<file path="config.mk">
export PLATFORM = asap7
export DESIGN_NAME = pcnn_result_collector
export DESIGN_NICKNAME = d
export VERILOG_FILES = /design/src/rtl/pcnn_pkg.sv /design/src/rtl/pcnn_quantize.sv /design/src/rtl/pcnn_result_collector.sv
export SDC_FILE = /design/constraint.sdc
export NUM_CORES = 1
export LEC_CHECK = 0
export BUFFER_PORTS_ARGS = -buffer_cell BUFx2_ASAP7_75t_R
export CORE_MARGIN = 1.5
export CORE_UTILIZATION = 55
export CORNER = BC
export CTS_CLUSTER_SIZE = 16
export DETAILED_ROUTE_END_ITERATION = 10
export PLACE_DENSITY_LB_ADDON = 0.12
export SLEW_MARGIN = 20
export SYNTH_ARGS = -nofsm -noshare
export SYNTH_HDL_FRONTEND = slang
export SYNTH_SLANG_ARGS = --single-unit
</file>
<file path="constraint.sdc">
# times in ps, capacitances in fF
create_clock -name clk -period 265 [get_ports clk]
set_input_delay 39.75 -clock clk [delete_from_list [all_inputs] [get_ports clk]]
set_output_delay 39.75 -clock clk [all_outputs]
set_load 10 [all_outputs]
</file>
<file path="src/rtl/pcnn_pkg.sv">
// Shared definitions for the pcnn engine and its result path.
package pcnn_pkg;

  localparam int unsigned in_w  = 20;
  localparam int unsigned out_w = 8;

  typedef enum logic [1:0] {
    IDLE    = 2'd0,
    CAPTURE = 2'd1,
    READY   = 2'd2
  } coll_state_e;

  function automatic int unsigned calc_o_size(input int unsigned a_size,
                                              input int unsigned f_size,
                                              input int unsigned stride,
                                              input int unsigned zeropadding);
    return (a_size + 2 * zeropadding - f_size) / stride + 1;
  endfunction

  function automatic int unsigned calc_n_out(input int unsigned a_size,
                                             input int unsigned f_size,
                                             input int unsigned stride,
                                             input int unsigned zeropadding);
    int unsigned o;
    o = calc_o_size(a_size, f_size, stride, zeropadding);
    return o * o;
  endfunction

endpackage

</file>
<file path="src/rtl/pcnn_quantize.sv">
// Combinational 20->8 arithmetic shift and saturate; reusable on any engine output.
module pcnn_quantize
  import pcnn_pkg::*;
#(
  parameter int unsigned shift      = 4,
  parameter int unsigned signed_out = 0
) (
  input  logic [in_w-1:0]  in_data,
  output logic [out_w-1:0] q_c
);

  logic signed [in_w-1:0] s;

  always_comb begin
    s   = $signed(in_data) >>> shift;
    q_c = s[out_w-1:0];
    if (signed_out != 0) begin
      if (s < -20'sd128)     q_c = 8'h80;
      else if (s > 20'sd127) q_c = 8'h7F;
    end else begin
      if (s < 20'sd0)        q_c = 8'h00;
      else if (s > 20'sd255) q_c = 8'hFF;
    end
  end

endmodule

</file>
<file path="src/rtl/pcnn_result_collector.sv">
// Captures one quantised output feature map from the pcnn engine and serves host reads.
module pcnn_result_collector
  import pcnn_pkg::*;
#(
  parameter int unsigned a_size      = 6,
  parameter int unsigned f_size      = 3,
  parameter int unsigned stride      = 1,
  parameter int unsigned zeropadding = 0,
  parameter int unsigned shift       = 4,
  parameter int unsigned signed_out  = 0,
  localparam int unsigned n_out = calc_n_out(a_size, f_size, stride, zeropadding),
  localparam int unsigned aw    = (n_out > 1) ? $clog2(n_out) : 1,
  localparam int unsigned cw    = $clog2(n_out + 1)
) (
  input  logic             clk,
  input  logic             reset,
  input  logic             go,
  input  logic [in_w-1:0]  in_data,
  input  logic             in_valid,
  input  logic             in_done,
  input  logic             rd_en,
  input  logic [aw-1:0]    rd_addr,
  output logic [out_w-1:0] rd_data,
  output logic             rd_valid,
  output logic             busy,
  output logic             done,
  output logic             short_frame,
  output logic             overflow,
  output logic [cw-1:0]    count
);

  coll_state_e      state;
  logic [n_out-1:0] written;
  logic [out_w-1:0] store [n_out];
  logic [out_w-1:0] q_c;
  logic             wr_en_c;
  logic             rd_hit_c;
  logic             last_c;

  pcnn_quantize #(
    .shift      (shift),
    .signed_out (signed_out)
  ) u_quant (
    .in_data (in_data),
    .q_c     (q_c)
  );

  // go wins over a same-cycle sample, so capture only begins the cycle after go
  assign wr_en_c  = (state == CAPTURE) && in_valid && !go;
  assign last_c   = (count == cw'(n_out - 1));
  assign rd_hit_c = (32'(rd_addr) < n_out) && written[rd_addr];

  // Sample store carries no reset; the written mask qualifies every read.
  always_ff @(posedge clk) begin
    if (wr_en_c) store[aw'(count)] <= q_c;
  end

  always_ff @(posedge clk or posedge reset) begin
    if (reset) begin
      state       <= IDLE;
      written     <= '0;
      rd_data     <= '0;
      rd_valid    <= 1'b0;
      busy        <= 1'b0;
      done        <= 1'b0;
      short_frame <= 1'b0;
      overflow    <= 1'b0;
      count       <= '0;
    end else begin
      rd_valid <= rd_en;
      if (rd_en) rd_data <= rd_hit_c ? store[rd_addr] : '0;

      if (go) begin
        state       <= CAPTURE;
        busy        <= 1'b1;
        written     <= '0;
        count       <= '0;
        done        <= 1'b0;
        short_frame <= 1'b0;
        overflow    <= 1'b0;
      end else begin
        case (state)
          CAPTURE: begin
            if (in_valid) begin
              written[aw'(count)] <= 1'b1;
              count               <= count + cw'(1);
            end
            // in_done is judged against the post-write count
            if (in_valid && last_c) begin
              state <= READY;
              busy  <= 1'b0;
              done  <= 1'b1;
            end else if (in_done) begin
              state       <= READY;
              busy        <= 1'b0;
              done        <= 1'b1;
              short_frame <= 1'b1;
            end
          end
          default: begin
            if (in_valid) overflow <= 1'b1;
          end
        endcase
      end
    end
  end

endmodule

</file>
<file path="asap7_excerpts/config.mk">
# Excerpt of asap7/config.mk
# The design's config.mk overrides what is set with ?=.
export DONT_USE_CELLS          = *x1p*_ASAP7* *xp*_ASAP7*
export DONT_USE_CELLS          += SDF* ICG*
export IO_PLACER_H             ?= M4
export IO_PLACER_V             ?= M5
export MIN_ROUTING_LAYER       ?= M2
export MIN_CLK_ROUTING_LAYER   ?= M4
export MAX_ROUTING_LAYER       ?= M7
</file>
<file path="asap7_excerpts/tech.lef">
# Excerpt of asap7/lef/asap7_tech_1x_201209.lef
LAYER M2
  TYPE ROUTING ;
  DIRECTION HORIZONTAL ;
  WIDTH 0.018 ;
  PITCH 0.045 0.036 ;
END M2
LAYER M3
  TYPE ROUTING ;
  DIRECTION VERTICAL ;
  PITCH 0.036 ;
  WIDTH 0.018 ;
END M3
LAYER M4
  TYPE ROUTING ;
  DIRECTION HORIZONTAL ;
  PITCH 0.048 ;
  WIDTH 0.024 ;
END M4
LAYER M5
  TYPE ROUTING ;
  DIRECTION VERTICAL ;
  PITCH 0.048 ;
  WIDTH 0.024 ;
END M5
LAYER M6
  TYPE ROUTING ;
  DIRECTION HORIZONTAL ;
  PITCH 0.064 ;
  WIDTH 0.032 ;
END M6
LAYER M7
  TYPE ROUTING ;
  DIRECTION VERTICAL ;
  PITCH 0.064 ;
  WIDTH 0.032 ;
  TYPE ROUTING ;
  DIRECTION VERTICAL ;
END M7
# Excerpt of asap7/lef/asap7sc7p5t_28_R_1x_220121a.lef
SITE asap7sc7p5t
  CLASS CORE ;
  SIZE 0.054 BY 0.270 ;
END asap7sc7p5t
</file>
<file path="asap7_excerpts/setRC.tcl">
# Excerpt of asap7/setRC.tcl
# kohm/um and fF/um, for estimates until the routed wires are extracted.
set_layer_rc -layer M2 -resistance 4.62311E-02 -capacitance 1.84542E-01
set_layer_rc -layer M3 -resistance 3.63251E-02 -capacitance 1.53955E-01
set_layer_rc -layer M4 -resistance 2.03083E-02 -capacitance 1.89434E-01
set_layer_rc -layer M5 -resistance 1.93005E-02 -capacitance 1.71593E-01
set_layer_rc -layer M6 -resistance 1.18619E-02 -capacitance 1.76146E-01
set_layer_rc -layer M7 -resistance 1.25311E-02 -capacitance 1.47030E-01
set_wire_rc -signal -resistance 3.23151E-02 -capacitance 1.73323E-01
set_wire_rc -clock -resistance 5.13971E-02 -capacitance 1.44549E-01
</file>
<file path="asap7_excerpts/cells.lib">
/* An excerpt, not the whole library; the values are those that the flow read. Cells: for some kinds
   of gate, the type with the most instances after synthesis of the first run. Some cells of the
   worst setup path after synthesis of the first run are included. Some of that path's arcs have
   their delay table, with only the index points near the path's slews and loads. Of an arc's
   conditions, only those that set its delay on the path are kept. Units and nominal conditions, the
   same in each file, are given once. Everything else is left out. */
/* asap7/lib/NLDM/asap7sc7p5t_AO_RVT_FF_nldm_211120.lib.gz */
library (asap7sc7p5t_AO_RVT_FF_nldm_211120) {
  delay_model : table_lookup;
  capacitive_load_unit (1,ff);
  leakage_power_unit : "1pW";
  time_unit : "1ps";
  voltage_unit : "1V";
  nom_temperature : 0;
  nom_voltage : 0.77;
  operating_conditions (PVT_0P77V_0C) {
    process : 1;
    temperature : 0;
    voltage : 0.77;
  }
  lu_table_template (delay_template_7x7_x1) {
    variable_1 : input_net_transition;
    variable_2 : total_output_net_capacitance;
  }
  cell (AO21x1_ASAP7_75t_R) {
    area : 0.08748;
    leakage_power () {
      value : 82.0151;
    }
    pin (Y) {
      direction : output;
      function : "(A1 * A2) + (B)";
      max_capacitance : 46.08;
    }
    pin (A1) {
      direction : input;
      capacitance : 0.620008;
    }
    pin (A2) {
      direction : input;
      capacitance : 0.634173;
    }
    pin (B) {
      direction : input;
      capacitance : 0.634463;
    }
  }
  cell (AO21x2_ASAP7_75t_R) {
    area : 0.10206;
    pin (Y) {
      direction : output;
      function : "(A1 * A2) + (B)";
      max_capacitance : 92.16;
      timing () {
        related_pin : "B";
        timing_sense : positive_unate;
        timing_type : combinational;
        when : "(!A1 * A2)";
        cell_fall (delay_template_7x7_x1) {
          index_1 ("10, 20");
          index_2 ("1.44, 2.88");
          values ( \
            "19.3055, 21.7976", \
            "21.5549, 24.0298" \
          );
        }
      }
    }
    pin (A1) {
      direction : input;
      capacitance : 0.619635;
    }
    pin (A2) {
      direction : input;
      capacitance : 0.635558;
    }
    pin (B) {
      direction : input;
      capacitance : 0.635811;
    }
  }
}
/* asap7/lib/NLDM/asap7sc7p5t_INVBUF_RVT_FF_nldm_220122.lib.gz */
library (asap7sc7p5t_INVBUF_RVT_FF_nldm_211120) {
  lu_table_template (delay_template_7x7_x1) {
    variable_1 : input_net_transition;
    variable_2 : total_output_net_capacitance;
  }
  cell (BUFx6f_ASAP7_75t_R) {
    area : 0.1458;
    pin (Y) {
      direction : output;
      function : "A";
      max_capacitance : 184.32;
      timing () {
        related_pin : "A";
        timing_sense : positive_unate;
        timing_type : combinational;
        cell_rise (delay_template_7x7_x1) {
          index_1 ("10, 20");
          index_2 ("2.88, 5.76, 11.52");
          values ( \
            "12.7552, 14.4453, 17.3573", \
            "15.2904, 17.0001, 19.9247" \
          );
        }
      }
    }
    pin (A) {
      direction : input;
      capacitance : 1.33316;
    }
  }
  cell (INVx1_ASAP7_75t_R) {
    area : 0.04374;
    leakage_power () {
      value : 32.6162;
    }
    pin (Y) {
      direction : output;
      function : "!A";
      max_capacitance : 46.08;
    }
    pin (A) {
      direction : input;
      capacitance : 0.683716;
    }
  }
}
/* asap7/lib/NLDM/asap7sc7p5t_SIMPLE_RVT_FF_nldm_211120.lib.gz */
library (asap7sc7p5t_SIMPLE_RVT_FF_nldm_250407) {
  lu_table_template (delay_template_7x7) {
    variable_1 : input_net_transition;
    variable_2 : total_output_net_capacitance;
  }
  cell (AND4x2_ASAP7_75t_R) {
    area : 0.11664;
    pin (Y) {
      direction : output;
      function : "(A * B * C * D)";
      max_capacitance : 92.16;
      timing () {
        related_pin : "C";
        timing_sense : positive_unate;
        timing_type : combinational;
        cell_rise (delay_template_7x7) {
          index_1 ("20, 40");
          index_2 ("2.88, 5.76, 11.52");
          values ( \
            "31.4812, 36.802, 45.783", \
            "34.1187, 39.4937, 48.5091" \
          );
        }
      }
    }
    pin (A) {
      direction : input;
      capacitance : 0.656848;
    }
    pin (B) {
      direction : input;
      capacitance : 0.613642;
    }
    pin (C) {
      direction : input;
      capacitance : 0.611367;
    }
    pin (D) {
      direction : input;
      capacitance : 0.629098;
    }
  }
  cell (NAND2x1_ASAP7_75t_R) {
    area : 0.08748;
    cell_leakage_power : 73.0228;
    leakage_power () {
      value : 73.0228;
    }
    pin (Y) {
      direction : output;
      function : "(!A) + (!B)";
      max_capacitance : 46.08;
    }
    pin (A) {
      direction : input;
      capacitance : 1.07898;
    }
    pin (B) {
      direction : input;
      capacitance : 1.08055;
    }
  }
  cell (NOR2x1_ASAP7_75t_R) {
    area : 0.08748;
    cell_leakage_power : 45.8729;
    leakage_power () {
      value : 45.8729;
    }
    pin (Y) {
      direction : output;
      function : "(!A * !B)";
      max_capacitance : 46.08;
      timing () {
        related_pin : "B";
        timing_sense : negative_unate;
        timing_type : combinational;
        cell_fall (delay_template_7x7) {
          index_1 ("5, 10");
          index_2 ("0.72, 1.44");
          values ( \
            "5.76459, 7.58798", \
            "7.09374, 9.07232" \
          );
        }
      }
    }
    pin (A) {
      direction : input;
      capacitance : 1.08944;
    }
    pin (B) {
      direction : input;
      capacitance : 1.10419;
    }
  }
}
/* asap7/lib/NLDM/asap7sc7p5t_SEQ_RVT_FF_nldm_220123.lib */
library (asap7sc7p5t_SEQ_RVT_FF_nldm_220123) {
  lu_table_template (delay_template_7x7) {
    variable_1 : input_net_transition;
    variable_2 : total_output_net_capacitance;
  }
  cell (DFFASRHQNx1_ASAP7_75t_R) {
    area : 0.37908;
    pin (QN) {
      direction : output;
      function : "IQN";
      max_capacitance : 46.08;
      timing () {
        related_pin : "CLK";
        timing_sense : non_unate;
        timing_type : rising_edge;
        cell_fall (delay_template_7x7) {
          index_1 ("5, 10");
          index_2 ("1.44, 2.88, 5.76, 11.52");
          values ( \
            "40.4407, 46.7566, 56.3899, 71.9257", \
            "41.9779, 48.2945, 57.9249, 73.4601" \
          );
        }
      }
    }
    pin (CLK) {
      direction : input;
      capacitance : 0.503152;
    }
    pin (D) {
      direction : input;
      capacitance : 0.623429;
    }
    pin (RESETN) {
      direction : input;
      capacitance : 0.802909;
    }
    pin (SETN) {
      direction : input;
      capacitance : 1.16446;
    }
    ff (IQN,IQNN) {
      clear : "!SETN";
      clocked_on : "CLK";
      next_state : "!D";
      preset : "!RESETN";
    }
  }
  cell (DFFHQNx1_ASAP7_75t_R) {
    area : 0.2916;
    leakage_power () {
      value : 150.698;
    }
    pin (QN) {
      direction : output;
      function : "IQN";
      max_capacitance : 46.08;
    }
    pin (CLK) {
      direction : input;
      capacitance : 0.52201;
    }
    pin (D) {
      direction : input;
      capacitance : 0.62135;
    }
    ff (IQN,IQNN) {
      clocked_on : "CLK";
      next_state : "!D";
    }
  }
}
</file>
### Cells and area after synthesis of the first run, for the excerpt's cell types

Instances and area
* AO21x1: count 136, area of all instances 11.897 um^2
* DFFHQNx1: count 128, area of all instances 37.325 um^2
* INVx1: count 108, area of all instances 4.724 um^2
* NOR2x1: count 89, area of all instances 7.786 um^2
* NAND2x1: count 65, area of all instances 5.686 um^2
* DFFASRHQNx1: count 34, area of all instances 12.889 um^2
* BUFx6f: count 5, area of all instances 0.729 um^2
* AO21x2: count 2, area of all instances 0.204 um^2
* AND4x2: count 1, area of all instances 0.117 um^2
* other types (23): count 291, area of all instances 29.073 um^2
* all cells: count 859, area of all instances 110.429 um^2

### Cell delays on the worst setup path before layout of the first run

Ideal clock, no wire load.

* path kind: reg-to-reg
* launch clock arrival: 0.0 ps

Arc by arc
* DFFASRHQNx1: arc CLK to QN, transitions rise to fall, slew at the input 0.0 ps, fanout 5, load capacitance 5.08 fF, arc delay 52.6 ps
* INVx4: arc A to Y, transitions fall to rise, slew at the input 37.3 ps, fanout 3, load capacitance 11.23 fF, arc delay 20.2 ps
* AND4x2: arc C to Y, transitions rise to rise, slew at the input 25.5 ps, fanout 7, load capacitance 4.44 fF, arc delay 35.1 ps
* AND3x1: arc C to Y, transitions rise to rise, slew at the input 21.3 ps, fanout 1, load capacitance 1.33 fF, arc delay 21.3 ps
* BUFx6f: arc A to Y, transitions rise to rise, slew at the input 13.8 ps, fanout 10, load capacitance 5.98 fF, arc delay 15.5 ps
* AND3x1: arc C to Y, transitions rise to rise, slew at the input 9.5 ps, fanout 1, load capacitance 1.33 fF, arc delay 19.9 ps
* BUFx6f: arc A to Y, transitions rise to rise, slew at the input 12.8 ps, fanout 8, load capacitance 10.33 fF, arc delay 17.5 ps
* BUFx12f: arc A to Y, transitions rise to rise, slew at the input 13.8 ps, fanout 10, load capacitance 6.71 fF, arc delay 14.5 ps
* NOR2x1: arc B to Y, transitions rise to fall, slew at the input 7.7 ps, fanout 1, load capacitance 0.64 fF, arc delay 6.3 ps
* AO21x2: arc B to Y, transitions fall to fall, slew at the input 10.7 ps, fanout 1, load capacitance 0.62 fF, arc delay 18.0 ps

* data arrival time: 221.1 ps
* data required time: 258.0 ps
* slack: 36.9 ps

==> metrics.md, run 1 <==
| Metric | Value |
|---|---|
| CP Class | `reg -> reg` |
| # diodes | `0` |
| Fin worst setup slack | `23.7 ps` |
| Clk buf depth | `2` |
| Cell Pwr Density | `18500 nW/µm²` |
| Fillers | `1043` |
| Final Max Slew Viols | `0` |
| Max_slew headroom | `0.682` |
| Via-to-Cell Ratio | `7.50` |
| Worst setup EP type | `flip-flop` |
| Worst R2R Start | `state[0]$_DFFE_PP0P_` |
| Hold Path Origin | `rd_en` |
| Final WL | `2220 µm` |
| Worst r2r dst | `written[11]$_DFFE_PP0P_` |
| DIE WIDTH | `17.2 µm` |
| Hold Path Cell Cnt | `3` |
| Crit path time final | `241 ps` |
| CTS Root Cell | `BUFx4` |
| Unrepaired setup endpoints after global routing | `no` |
| RD Place Congestion | `0.571` |
| Worst min-delay path class | `in -> reg` |
| Syn Area/Cell | `0.129 µm²` |
| Placement Setup Slack | `29.0 ps` |
| Fmax | `4140 MHz` |
| CP max FO | `27` |
| # DRC | `0` |
| Core area | `199 µm²` |
| HPWL Detailed | `1500 µm` |
| CP Cell Sequence | `INVx4 > AND4x2 > AND3x1 > BUFx3 > AND2x2 > INVx1 > AOI21x1` |
| Grt ovf | `0` |
| Post-CTS Setup Bufs | `0` |
| Crit path buffers/inverters | `3` |
| R2R depth | `7` |
| Die height | `17.2 µm` |
| Initial drt markers | `209` |
| Crit-path slowest cell | `DFFASRHQNx1` |
| CTS tree | `done` |
| Worst reg-to-reg setup slack | `24 ps` |
| Crit path launch type | `flip-flop` |
| FF/Latch Area | `50.2 µm²` |
| Layout Skew | `4.65 ps` |
| Area occupied by multi-input gates | `49.6 µm²` |
| Status | `completed` |
| Yosys reg bits | `162` |
| Fin crit share | `0.911` |
| Sequential share of the synthesized area | `0.455` |
| Layout cell share with drive strength beyond 1 | `0.255` |
| IO Count | `48` |
| Starting Density | `0.556` |
| Pwr Total | `0.00223 W` |
| Leakage Power | `72.6 nW` |
| Largest net degree at the start of global routing | `65` |
| Cell Area, Synth | `110 µm²` |
| H-tree depth | `4` |
| P&R area growth vs syn | `9.11%` |
| Slew at the pin closest to its max-slew limit | `102 ps` |
| Required time worst endpoint | `311 ps` |
| DP Cell Count | `992` |
| Final cell count without fillers | `1027` |
| Row count | `52` |
| Commonest cells after routing, fill and taps aside | `AO21x1 (136), DFFHQNx1 (128), INVx1 (108)` |
| Skew-Pair Late Insertion Delay | `63 ps` |
| Num CTS Buffers | `17` |
| Commonest non-fill, non-tap cell in the layout | `AO21x1` |
| Synth warnings | `1` |
| First-pass GRT wire length | `3490 µm` |
| Distinct cells, synth | `32` |
| Slowest cell delay on critical path | `58 ps` |
| Worst Path Arrival | `288 ps` |
| ANT nets after route | `0` |
| Die area | `295 µm²` |
| GRT Total Usage | `0.0903` |
| Hold Crit Endpoint | `rd_valid$_DFF_PP0_` |
| Average wire per standard cell | `2.16 µm` |
| Hold Slack | `3.30 ps` |
| Setup tns final | `0 ps` |
| Port Buf Inserts | `43` |
| Pre-Repair DR Iteration Count | `4` |
| Final setup vio count | `0` |
| Mapped Cells | `859` |
| Clk slew on worst S/H paths | `14 ps` |
| Vias in the first global route | `6842` |
| Max Cap Violations | `0` |
| Largest delay contributor family on the critical path | `simple AND/OR/NAND/NOR gates` |
| CTS resizes | `0` |
| Nets | `941` |
| CTS Sinks | `162` |
| Hold Fails Final Rpt | `0` |
| Vias | `7704` |
| Max VDD drop | `0.00616 V` |
cell families (layout without fill, tap and decap cells):
logic type	after synthesis	after routing	synth area share
other cells	1	34	0.000396
flops	162	162	0.455
simple gates	260	260	0.207
xor+xnor	3	3	0.00436
compound gates	258	258	0.238
buf+inv	175	206	0.0959
tightest hold or removal path: cells and delay by family:
kind                   cells  cell delay (ps)
buffers and inverters      3               37
per-layer routing:
layer	global-route usage	routed length, µm	share of wire
M4	0.0239	188	0.085
M5	0.0166	32	0.014
M2	0.214	900	0.41
M7	0	0	0
M3	0.183	1090	0.49
M6	0	0	0
flip-flops by register name (all words and copies together) (netlist names):
register / flops
rd_data: 8
count: 5
short_frame: 1
written: 16
state: 2
store: 128
rd_valid: 1
overflow: 1
final cells by class:
cell class,instances,share of cell area
clock buffer,26,0.0445
clock inverter,5,0.00327
inverter,110,0.0404
multi-input combinational,521,0.412
sequential,162,0.417
tap,104,0.0252
tie,34,0.0123
timing repair buffer,65,0.0460
metrics by stage:
stage               cell area (µm²)  utilization
floorplan                       112            -
global placement                114        0.576
detailed placement              114        0.576
CTS                             120        0.606
global route                    120        0.607
finish                          120        0.607
how the worst max path moves through the flow:
| stage | startpoint | cells after the start | to |
|---|---|---|---|
| 3_3_place_gp | state[0]$_DFFE_PP0P_ | 7 | store[10][4]$_DFFE_PP_ |
| 3_5_place_dp | state[0]$_DFFE_PP0P_ | 7 | store[10][5]$_DFFE_PP_ |
| 4_1_cts | state[0]$_DFFE_PP0P_ | 7 | written[11]$_DFFE_PP0P_ |
| 5_1_grt | state[0]$_DFFE_PP0P_ | 7 | written[11]$_DFFE_PP0P_ |
| 6_report | state[0]$_DFFE_PP0P_ | 7 | written[11]$_DFFE_PP0P_ |
| 2_1_floorplan | state[0]$_DFFE_PP0P_ | 9 | store[8][7]$_DFFE_PP_ |
synthesized netlist by cell type:
cell | number | area [µm²]
AND2x2 | 27 | 2.36
AND3x1 | 61 | 5.34
AND4x1 | 2 | 0.204
AND4x2 | 1 | 0.117
AO21x1 | 136 | 11.9
AO21x2 | 2 | 0.204
AO221x1 | 1 | 0.146
AO222x2 | 1 | 0.175
AO22x1 | 3 | 0.394
AO32x1 | 6 | 0.700
AOI21x1 | 8 | 0.933
BUFx12f | 2 | 0.525
BUFx2 | 46 | 3.35
BUFx3 | 10 | 0.875
BUFx4f | 2 | 0.233
BUFx6f | 5 | 0.729
DFFASRHQNx1 | 34 | 12.9
DFFHQNx1 | 128 | 37.3
INVx1 | 108 | 4.72
INVx2 | 1 | 0.0583
INVx4 | 1 | 0.0875
NAND2x1 | 65 | 5.69
NOR2x1 | 89 | 7.79
OA211x2 | 64 | 7.46
OA21x2 | 24 | 2.45
OA33x2 | 12 | 1.75
OAI21x1 | 1 | 0.117
OR2x2 | 3 | 0.262
OR3x1 | 7 | 0.612
OR4x1 | 5 | 0.510
TIEHIx1 | 1 | 0.0437
XNOR2x2 | 3 | 0.481
power breakdown:
group	total [W]	switching [W]	internal, W
combinational	0.000316	0.000179	0.000137
clock	0.000934	0.000360	0.000574
sequential	0.000981	0.0000293	0.000951
total	0.00223	0.000568	0.00166
what timing repair did:
item,CTS,global route
hold endpoints to repair,1,2
endpoints found under the setup margin,0,0
hold buffers,2,2
Note: power is estimated with default switching activity, not from simulation.
==> run 2: changes to the inputs <==
==> constraint.sdc (replaced) <==
# times in ps, capacitances in fF
create_clock -name clk -period 265 [get_ports clk]
set_input_delay 53 -clock clk [delete_from_list [all_inputs] [get_ports clk]]
set_output_delay 53 -clock clk [all_outputs]
set_load 10 [all_outputs]
==> run 2 against run 1 <==
  * Core utilization grew 0.15 points
  * Non-clock buffer count shrank 1
  * Clock power grew 4.0%
  * First-iteration DRC count grew 11%
  * Flip-flop and latch count is the same
  * Combinational power is essentially flat
  * Power grew 1.8%
  * Worst setup slack gained 5.2 ps
  * Clock skew grew 0.37 ps
  * Critical path type unchanged
==> metrics.md, run 2 (synthesis results as in run 1) <==
| Metric | Value |
|---|---|
| Status | `completed` |
| Cell Pwr Density | `18800 nW/µm² (+1.5%)` |
| Grt ovf | `0 (unchanged)` |
| Die height | `17.2 µm (unchanged)` |
| Layout Skew | `5.02 ps (+0.369 ps)` |
| Final Max Slew Viols | `0 (unchanged)` |
| Worst min-delay path class | `in -> reg` |
| Max_slew headroom | `0.729 (+0.0478)` |
| Clk buf depth | `2 (unchanged)` |
| Crit path launch type | `flip-flop` |
| Fin crit share | `0.891 (-0.0197)` |
| Setup tns final | `0 ps (unchanged)` |
| H-tree depth | `4 (unchanged)` |
| Commonest cells after routing, fill and taps aside | `AO21x1 (136), DFFHQNx1 (128), INVx1 (108)` |
| CP Class | `reg -> reg` |
| Largest net degree at the start of global routing | `53 (-18%)` |
| ANT nets after route | `0 (unchanged)` |
| IO Count | `48 (unchanged)` |
| Final WL | `2310 µm (+4.5%)` |
| Die area | `295 µm² (unchanged)` |
| # diodes | `0 (unchanged)` |
| DIE WIDTH | `17.2 µm (unchanged)` |
| Average wire per standard cell | `2.26 µm (+4.6%)` |
| Num CTS Buffers | `17 (unchanged)` |
| Slew at the pin closest to its max-slew limit | `86.6 ps (-15.3 ps)` |
| Hold Fails Final Rpt | `0 (unchanged)` |
| Core area | `199 µm² (unchanged)` |
| First-pass GRT wire length | `3620 µm (+3.5%)` |
| Crit path time final | `236 ps (-5.23 ps)` |
| Starting Density | `0.556 (unchanged)` |
| Max Cap Violations | `0 (unchanged)` |
| Post-CTS Setup Bufs | `0 (unchanged)` |
| Leakage Power | `73.1 nW (+0.59%)` |
| Pre-Repair DR Iteration Count | `4 (unchanged)` |
| Unrepaired setup endpoints after global routing | `no` |
| Largest regs | `store: 128 flops, written: 16 flops, rd_data: 8 flops` |
| Fin worst setup slack | `28.9 ps (+5.23 ps)` |
| Skew-Pair Late Insertion Delay | `63 ps (about the same)` |
| CTS Sinks | `162 (unchanged)` |
| Fmax | `4240 MHz (+2.2%)` |
| Layout cell share with drive strength beyond 1 | `0.254 (-0.000808)` |
| Max reg flops | `128 (unchanged)` |
| Port Buf Inserts | `43 (unchanged)` |
| CTS Root Cell | `BUFx4` |
| Row count | `52 (unchanged)` |
| Worst setup EP type | `flip-flop` |
| Initial drt markers | `231 (+11%)` |
| Vias in the first global route | `7133 (+4.3%)` |
| Required time worst endpoint | `312 ps (about the same)` |
| RD Place Congestion | `0.556 (-2.6%)` |
| Commonest non-fill, non-tap cell in the layout | `AO21x1` |
| Most flops, register | `store` |
| CTS tree | `done` |
| GRT Total Usage | `0.0941 (+0.00383)` |
| CP max FO | `27 (unchanged)` |
| # DRC | `0 (unchanged)` |
| Vias | `7715 (+0.14%)` |
| P&R area growth vs syn | `9.37%` |
| Max VDD drop | `0.00622 V (+1.0%)` |
| Hold Path Cell Cnt | `2 (-1)` |
| Hold Slack | `4.91 ps (+1.61 ps)` |
| Nets | `940 (-0.11%)` |
| Final setup vio count | `0 (unchanged)` |
| Clk slew on worst S/H paths | `13 ps (about the same)` |
| R2R depth | `7 (unchanged)` |
| Placement Setup Slack | `23.5 ps (-5.51 ps)` |
| Worst Path Arrival | `283 ps (-4 ps)` |
| Via-to-Cell Ratio | `7.52 (+0.24%)` |
| HPWL Detailed | `1560 µm (+3.8%)` |
==> run 2: cell count changes in the layout (fill, tap and decap cells not counted) <==
cell and change:
BUFx2 -3, INVx3 -1, BUFx4f -1, BUFx3 +1
BUFx12 +2, BUFx6f +1
==> run 2: final timing paths <==
path                                         start                      end  slack (ps)
setup / recovery              state[0]$_DFFE_PP0P_   written[2]$_DFFE_PP0P_          29
hold / removal                               rd_en       rd_valid$_DFF_PP0_           5
setup reg to reg              state[0]$_DFFE_PP0P_   written[2]$_DFFE_PP0P_          29
hold reg to reg            written[10]$_DFFE_PP0P_  written[10]$_DFFE_PP0P_          40
max in group asynchronous                    reset   rd_data[7]$_DFFE_PP0P_         223
min in group asynchronous                    reset  written[15]$_DFFE_PP0P_          11
==> run 2: repair_timing <==
item                                    in CTS  in global routing
endpoints found under the hold margin        1                  0
resized for setup                            0                  0
hold buffers                                 1                  0
endpoints found under the setup margin       0                  0
==> run 2: metrics by stage <==
step	power (W)	cells	area, µm²	utilization
final	0.00227	1026	121	0.608
after global routing	0.00232	1026	121	0.608
after CTS	0.00227	1026	121	0.608
after detailed placement	0.00132	994	115	0.577
after global placement	0.00132	994	115	0.577
after floorplan	0.00128	892	112	-
==> run 2: area by class of cell <==
type                       instances  area [µm²]
clock buffer                      27        5.72
clock inverter                     4       0.321
fill                            1058        77.9
inverter                         110        4.87
multi-input combinational        521        49.6
sequential                       162        50.2
tap                              104        3.03
tie                               34        1.49
timing repair buffer              64        5.55
==> run 2: routing by layer <==
layer	up-vias	global-route usage	routed length (µm)
M7	-	0	0
M6	0	0	0
M5	0	0.0213	41
M4	46	0.0200	225
M3	483	0.196	1160
M2	4245	0.218	882
M1	2941	-	-
==> run 2: power by group <==
group	switching, W	leakage, nW	internal (W)
sequential	0.0000301	21.5	0.000951
clock	0.000358	5.71	0.000613
combinational	0.000181	45.8	0.000137
total	0.000569	73.1	0.00170
==> run 2: worst max-delay path: stages (launching register included) <==
cell and delay [ps]:
DFFASRHQNx1 58, INVx4 10, AND4x2 36, AND3x1 23, BUFx3 31, AND2x2 20, INVx1 23, AOI21x1 14
==> run 3: changes to the inputs <==
--- a/config.mk
+++ b/config.mk
@@ -5,12 +5,13 @@
 export SDC_FILE = /design/constraint.sdc
 export NUM_CORES = 1
 export LEC_CHECK = 0
-export BUFFER_PORTS_ARGS = -buffer_cell BUFx2_ASAP7_75t_R
 export CORE_MARGIN = 1.5
 export CORE_UTILIZATION = 55
 export CORNER = BC
+export CTS_CLUSTER_DIAMETER = 5
 export CTS_CLUSTER_SIZE = 16
 export DETAILED_ROUTE_END_ITERATION = 10
+export DONT_BUFFER_PORTS = 1
 export PLACE_DENSITY_LB_ADDON = 0.12
 export SLEW_MARGIN = 20
 export SYNTH_ARGS = -nofsm -noshare
==> run 3 against run 2 <==
  * Non-clock buffer count fell by 36
  * Wire length decreased by 6.6%
  * Global-route usage down 0.63 points
  * Power down 1.6%
  * Worst setup slack improved by 4.0 ps
  * Sequential power about the same
  * Highest routed layer unchanged
==> metrics.md, run 3 (synthesis results as in run 1) <==
| Metric | Value |
|---|---|
| CTS Root Cell | `BUFx4` |
| # DRC | `0 (unchanged)` |
| Nets | `904 (-3.8%)` |
| Fin crit share | `0.876 (-0.0151)` |
| Vias | `7409 (-4.0%)` |
| Hold Slack | `0.992 ps (-3.91 ps)` |
| Row count | `52 (unchanged)` |
| Pre-Repair DR Iteration Count | `4 (unchanged)` |
| Layout cell share with drive strength beyond 1 | `0.224 (-0.0294)` |
| Unrepaired setup endpoints after global routing | `no` |
| Fin area | `118 µm² (-2.6%)` |
| Worst min-delay path class | `in -> async` |
| IO Count | `48 (unchanged)` |
| Crit path launch type | `flip-flop` |
| Hold Fails Final Rpt | `0 (unchanged)` |
| Max_slew headroom | `0.114 (-0.615)` |
| HPWL Detailed | `1480 µm (-5.3%)` |
| Placement Setup Slack | `38.5 ps (+15.0 ps)` |
| # diodes | `0 (unchanged)` |
| Final setup vio count | `0 (unchanged)` |
| Clk slew on worst S/H paths | `16 ps (+3 ps)` |
| Largest regs | `store: 128 flops, written: 16 flops, rd_data: 8 flops` |
| Max Cap Violations | `0 (unchanged)` |
| Number of buffers inserted by hold repair at cts | `4 (+3)` |
| Max reg flops | `128 (unchanged)` |
| Final Max Slew Viols | `0 (unchanged)` |
| Skew-Pair Late Insertion Delay | `64 ps (about the same)` |
| CTS tree | `done` |
| Cell Pwr Density | `19000 nW/µm² (+1.1%)` |
| Starting Density | `0.556 (unchanged)` |
| Average wire per standard cell | `2.18 µm (-3.3%)` |
| Slew at the pin closest to its max-slew limit | `283 ps (+197 ps)` |
| Fillers | `1033 (-2.4%)` |
| Worst reg-to-reg setup slack | `33 ps (+4 ps)` |
| CTS resizes | `0 (unchanged)` |
| Post-CTS Setup Bufs | `0 (unchanged)` |
| DIE WIDTH | `17.2 µm (unchanged)` |
| Die height | `17.2 µm (unchanged)` |
| Fmax | `4310 MHz (+1.7%)` |
| Worst Path Arrival | `279 ps (-4 ps)` |
| Vias in the first global route | `6661 (-6.6%)` |
| DP Area | `111 µm² (-3.1%)` |
| Fin worst setup slack | `32.9 ps (+4.01 ps)` |
| Core area | `199 µm² (unchanged)` |
| Grt ovf | `0 (unchanged)` |
| Initial drt markers | `167 (-28%)` |
| First-pass GRT wire length | `3390 µm (-6.3%)` |
| Worst setup EP type | `flip-flop` |
| Status | `completed` |
| Final WL | `2160 µm (-6.6%)` |
| Worst R2R Start | `state[0]$_DFFE_PP0P_` |
| RD Place Congestion | `0.576 (+3.6%)` |
| GRT Total Usage | `0.0878 (-0.00628)` |
| Port Buf Inserts | `0 (-100%)` |
| Max VDD drop | `0.00680 V (+9.4%)` |
| Commonest non-fill, non-tap cell in the layout | `AO21x1` |
| Crit path time final | `232 ps (-4.01 ps)` |
| Most flops, register | `store` |
| Die area | `295 µm² (unchanged)` |
| Commonest cells after routing, fill and taps aside | `AO21x1 (136), DFFHQNx1 (128), INVx1 (108)` |
| Via-to-Cell Ratio | `7.48 (-0.57%)` |
| P&R area growth vs syn | `6.52%` |
| Required time worst endpoint | `312 ps (about the same)` |
| Worst r2r dst | `written[0]$_DFFE_PP0P_` |
| R2R depth | `6 (-1)` |
| CP Class | `reg -> reg` |
| Num CTS Buffers | `17 (unchanged)` |
| Clk buf depth | `2 (unchanged)` |
| CTS Sinks | `162 (unchanged)` |
| CP max FO | `17 (-37%)` |
| Largest net degree at the start of global routing | `133 (+150%)` |
| Setup tns final | `0 ps (unchanged)` |
| ANT nets after route | `0 (unchanged)` |
| H-tree depth | `4 (unchanged)` |
| Layout Skew | `4.75 ps (-0.277 ps)` |
| Leakage Power | `70.8 nW (-3.1%)` |
==> run 3: cell types whose count changed in the layout (fill, tap and decap cells not counted), sizes merged <==
cell,before,now
BUF,91,54
INV,114,116
==> run 3: critical path, cell delays in order (launching register included) <==
cell	delay, ps
DFFASRHQNx1	59
INVx4	9
AND4x2	35
AND3x1	38
AND3x1	21
BUFx3	27
OA21x2	22
==> run 3: report_power, final <==
part           switching [W]  internal (W)  total [W]
clock               0.000380      0.000596   0.000976
sequential         0.0000295      0.000951   0.000981
combinational       0.000155      0.000123   0.000278
total               0.000564       0.00167    0.00223
==> run 3: layout make-up <==
type / count / area [µm²] / area share
clock buffers: 26 / 5.48 / 0.0466
clock inverters: 6 / 0.598 / 0.00508
inverters: 110 / 4.87 / 0.0414
multi-input cells: 521 / 49.6 / 0.422
flip-flops and latches: 162 / 50.2 / 0.427
well taps: 104 / 3.03 / 0.0258
tie cells: 34 / 1.49 / 0.0126
repair buffers: 28 / 2.36 / 0.0201
==> run 3: worst max path at each step <==
stage / from / endpoint / slack (ps) / cells after the start
6_report: state[0]$_DFFE_PP0P_ / written[0]$_DFFE_PP0P_ / 33 / 6
5_1_grt: state[0]$_DFFE_PP0P_ / written[0]$_DFFE_PP0P_ / 28 / 6
4_1_cts: state[0]$_DFFE_PP0P_ / written[0]$_DFFE_PP0P_ / 36 / 6
3_5_place_dp: state[0]$_DFFE_PP0P_ / store[0][6]$_DFFE_PP_ / 39 / 7
3_3_place_gp: state[0]$_DFFE_PP0P_ / store[0][6]$_DFFE_PP_ / 40 / 7
2_1_floorplan: state[0]$_DFFE_PP0P_ / store[8][7]$_DFFE_PP_ / 37 / 9
==> run 3: through the flow <==
stage	total power (W)	utilization	cells
after CTS	0.00224	0.591	989
final	0.00223	0.592	991
after floorplan	0.00128	-	892
after global placement	0.00128	0.559	953
after global routing	0.00228	0.592	991
after detailed placement	0.00128	0.559	953
==> run 3: metal layers <==
metal,track usage,wire length [µm]
M5,0.0167,36
M2,0.209,854
M4,0.0248,212
M6,0,0
M7,0,0
M3,0.176,1060
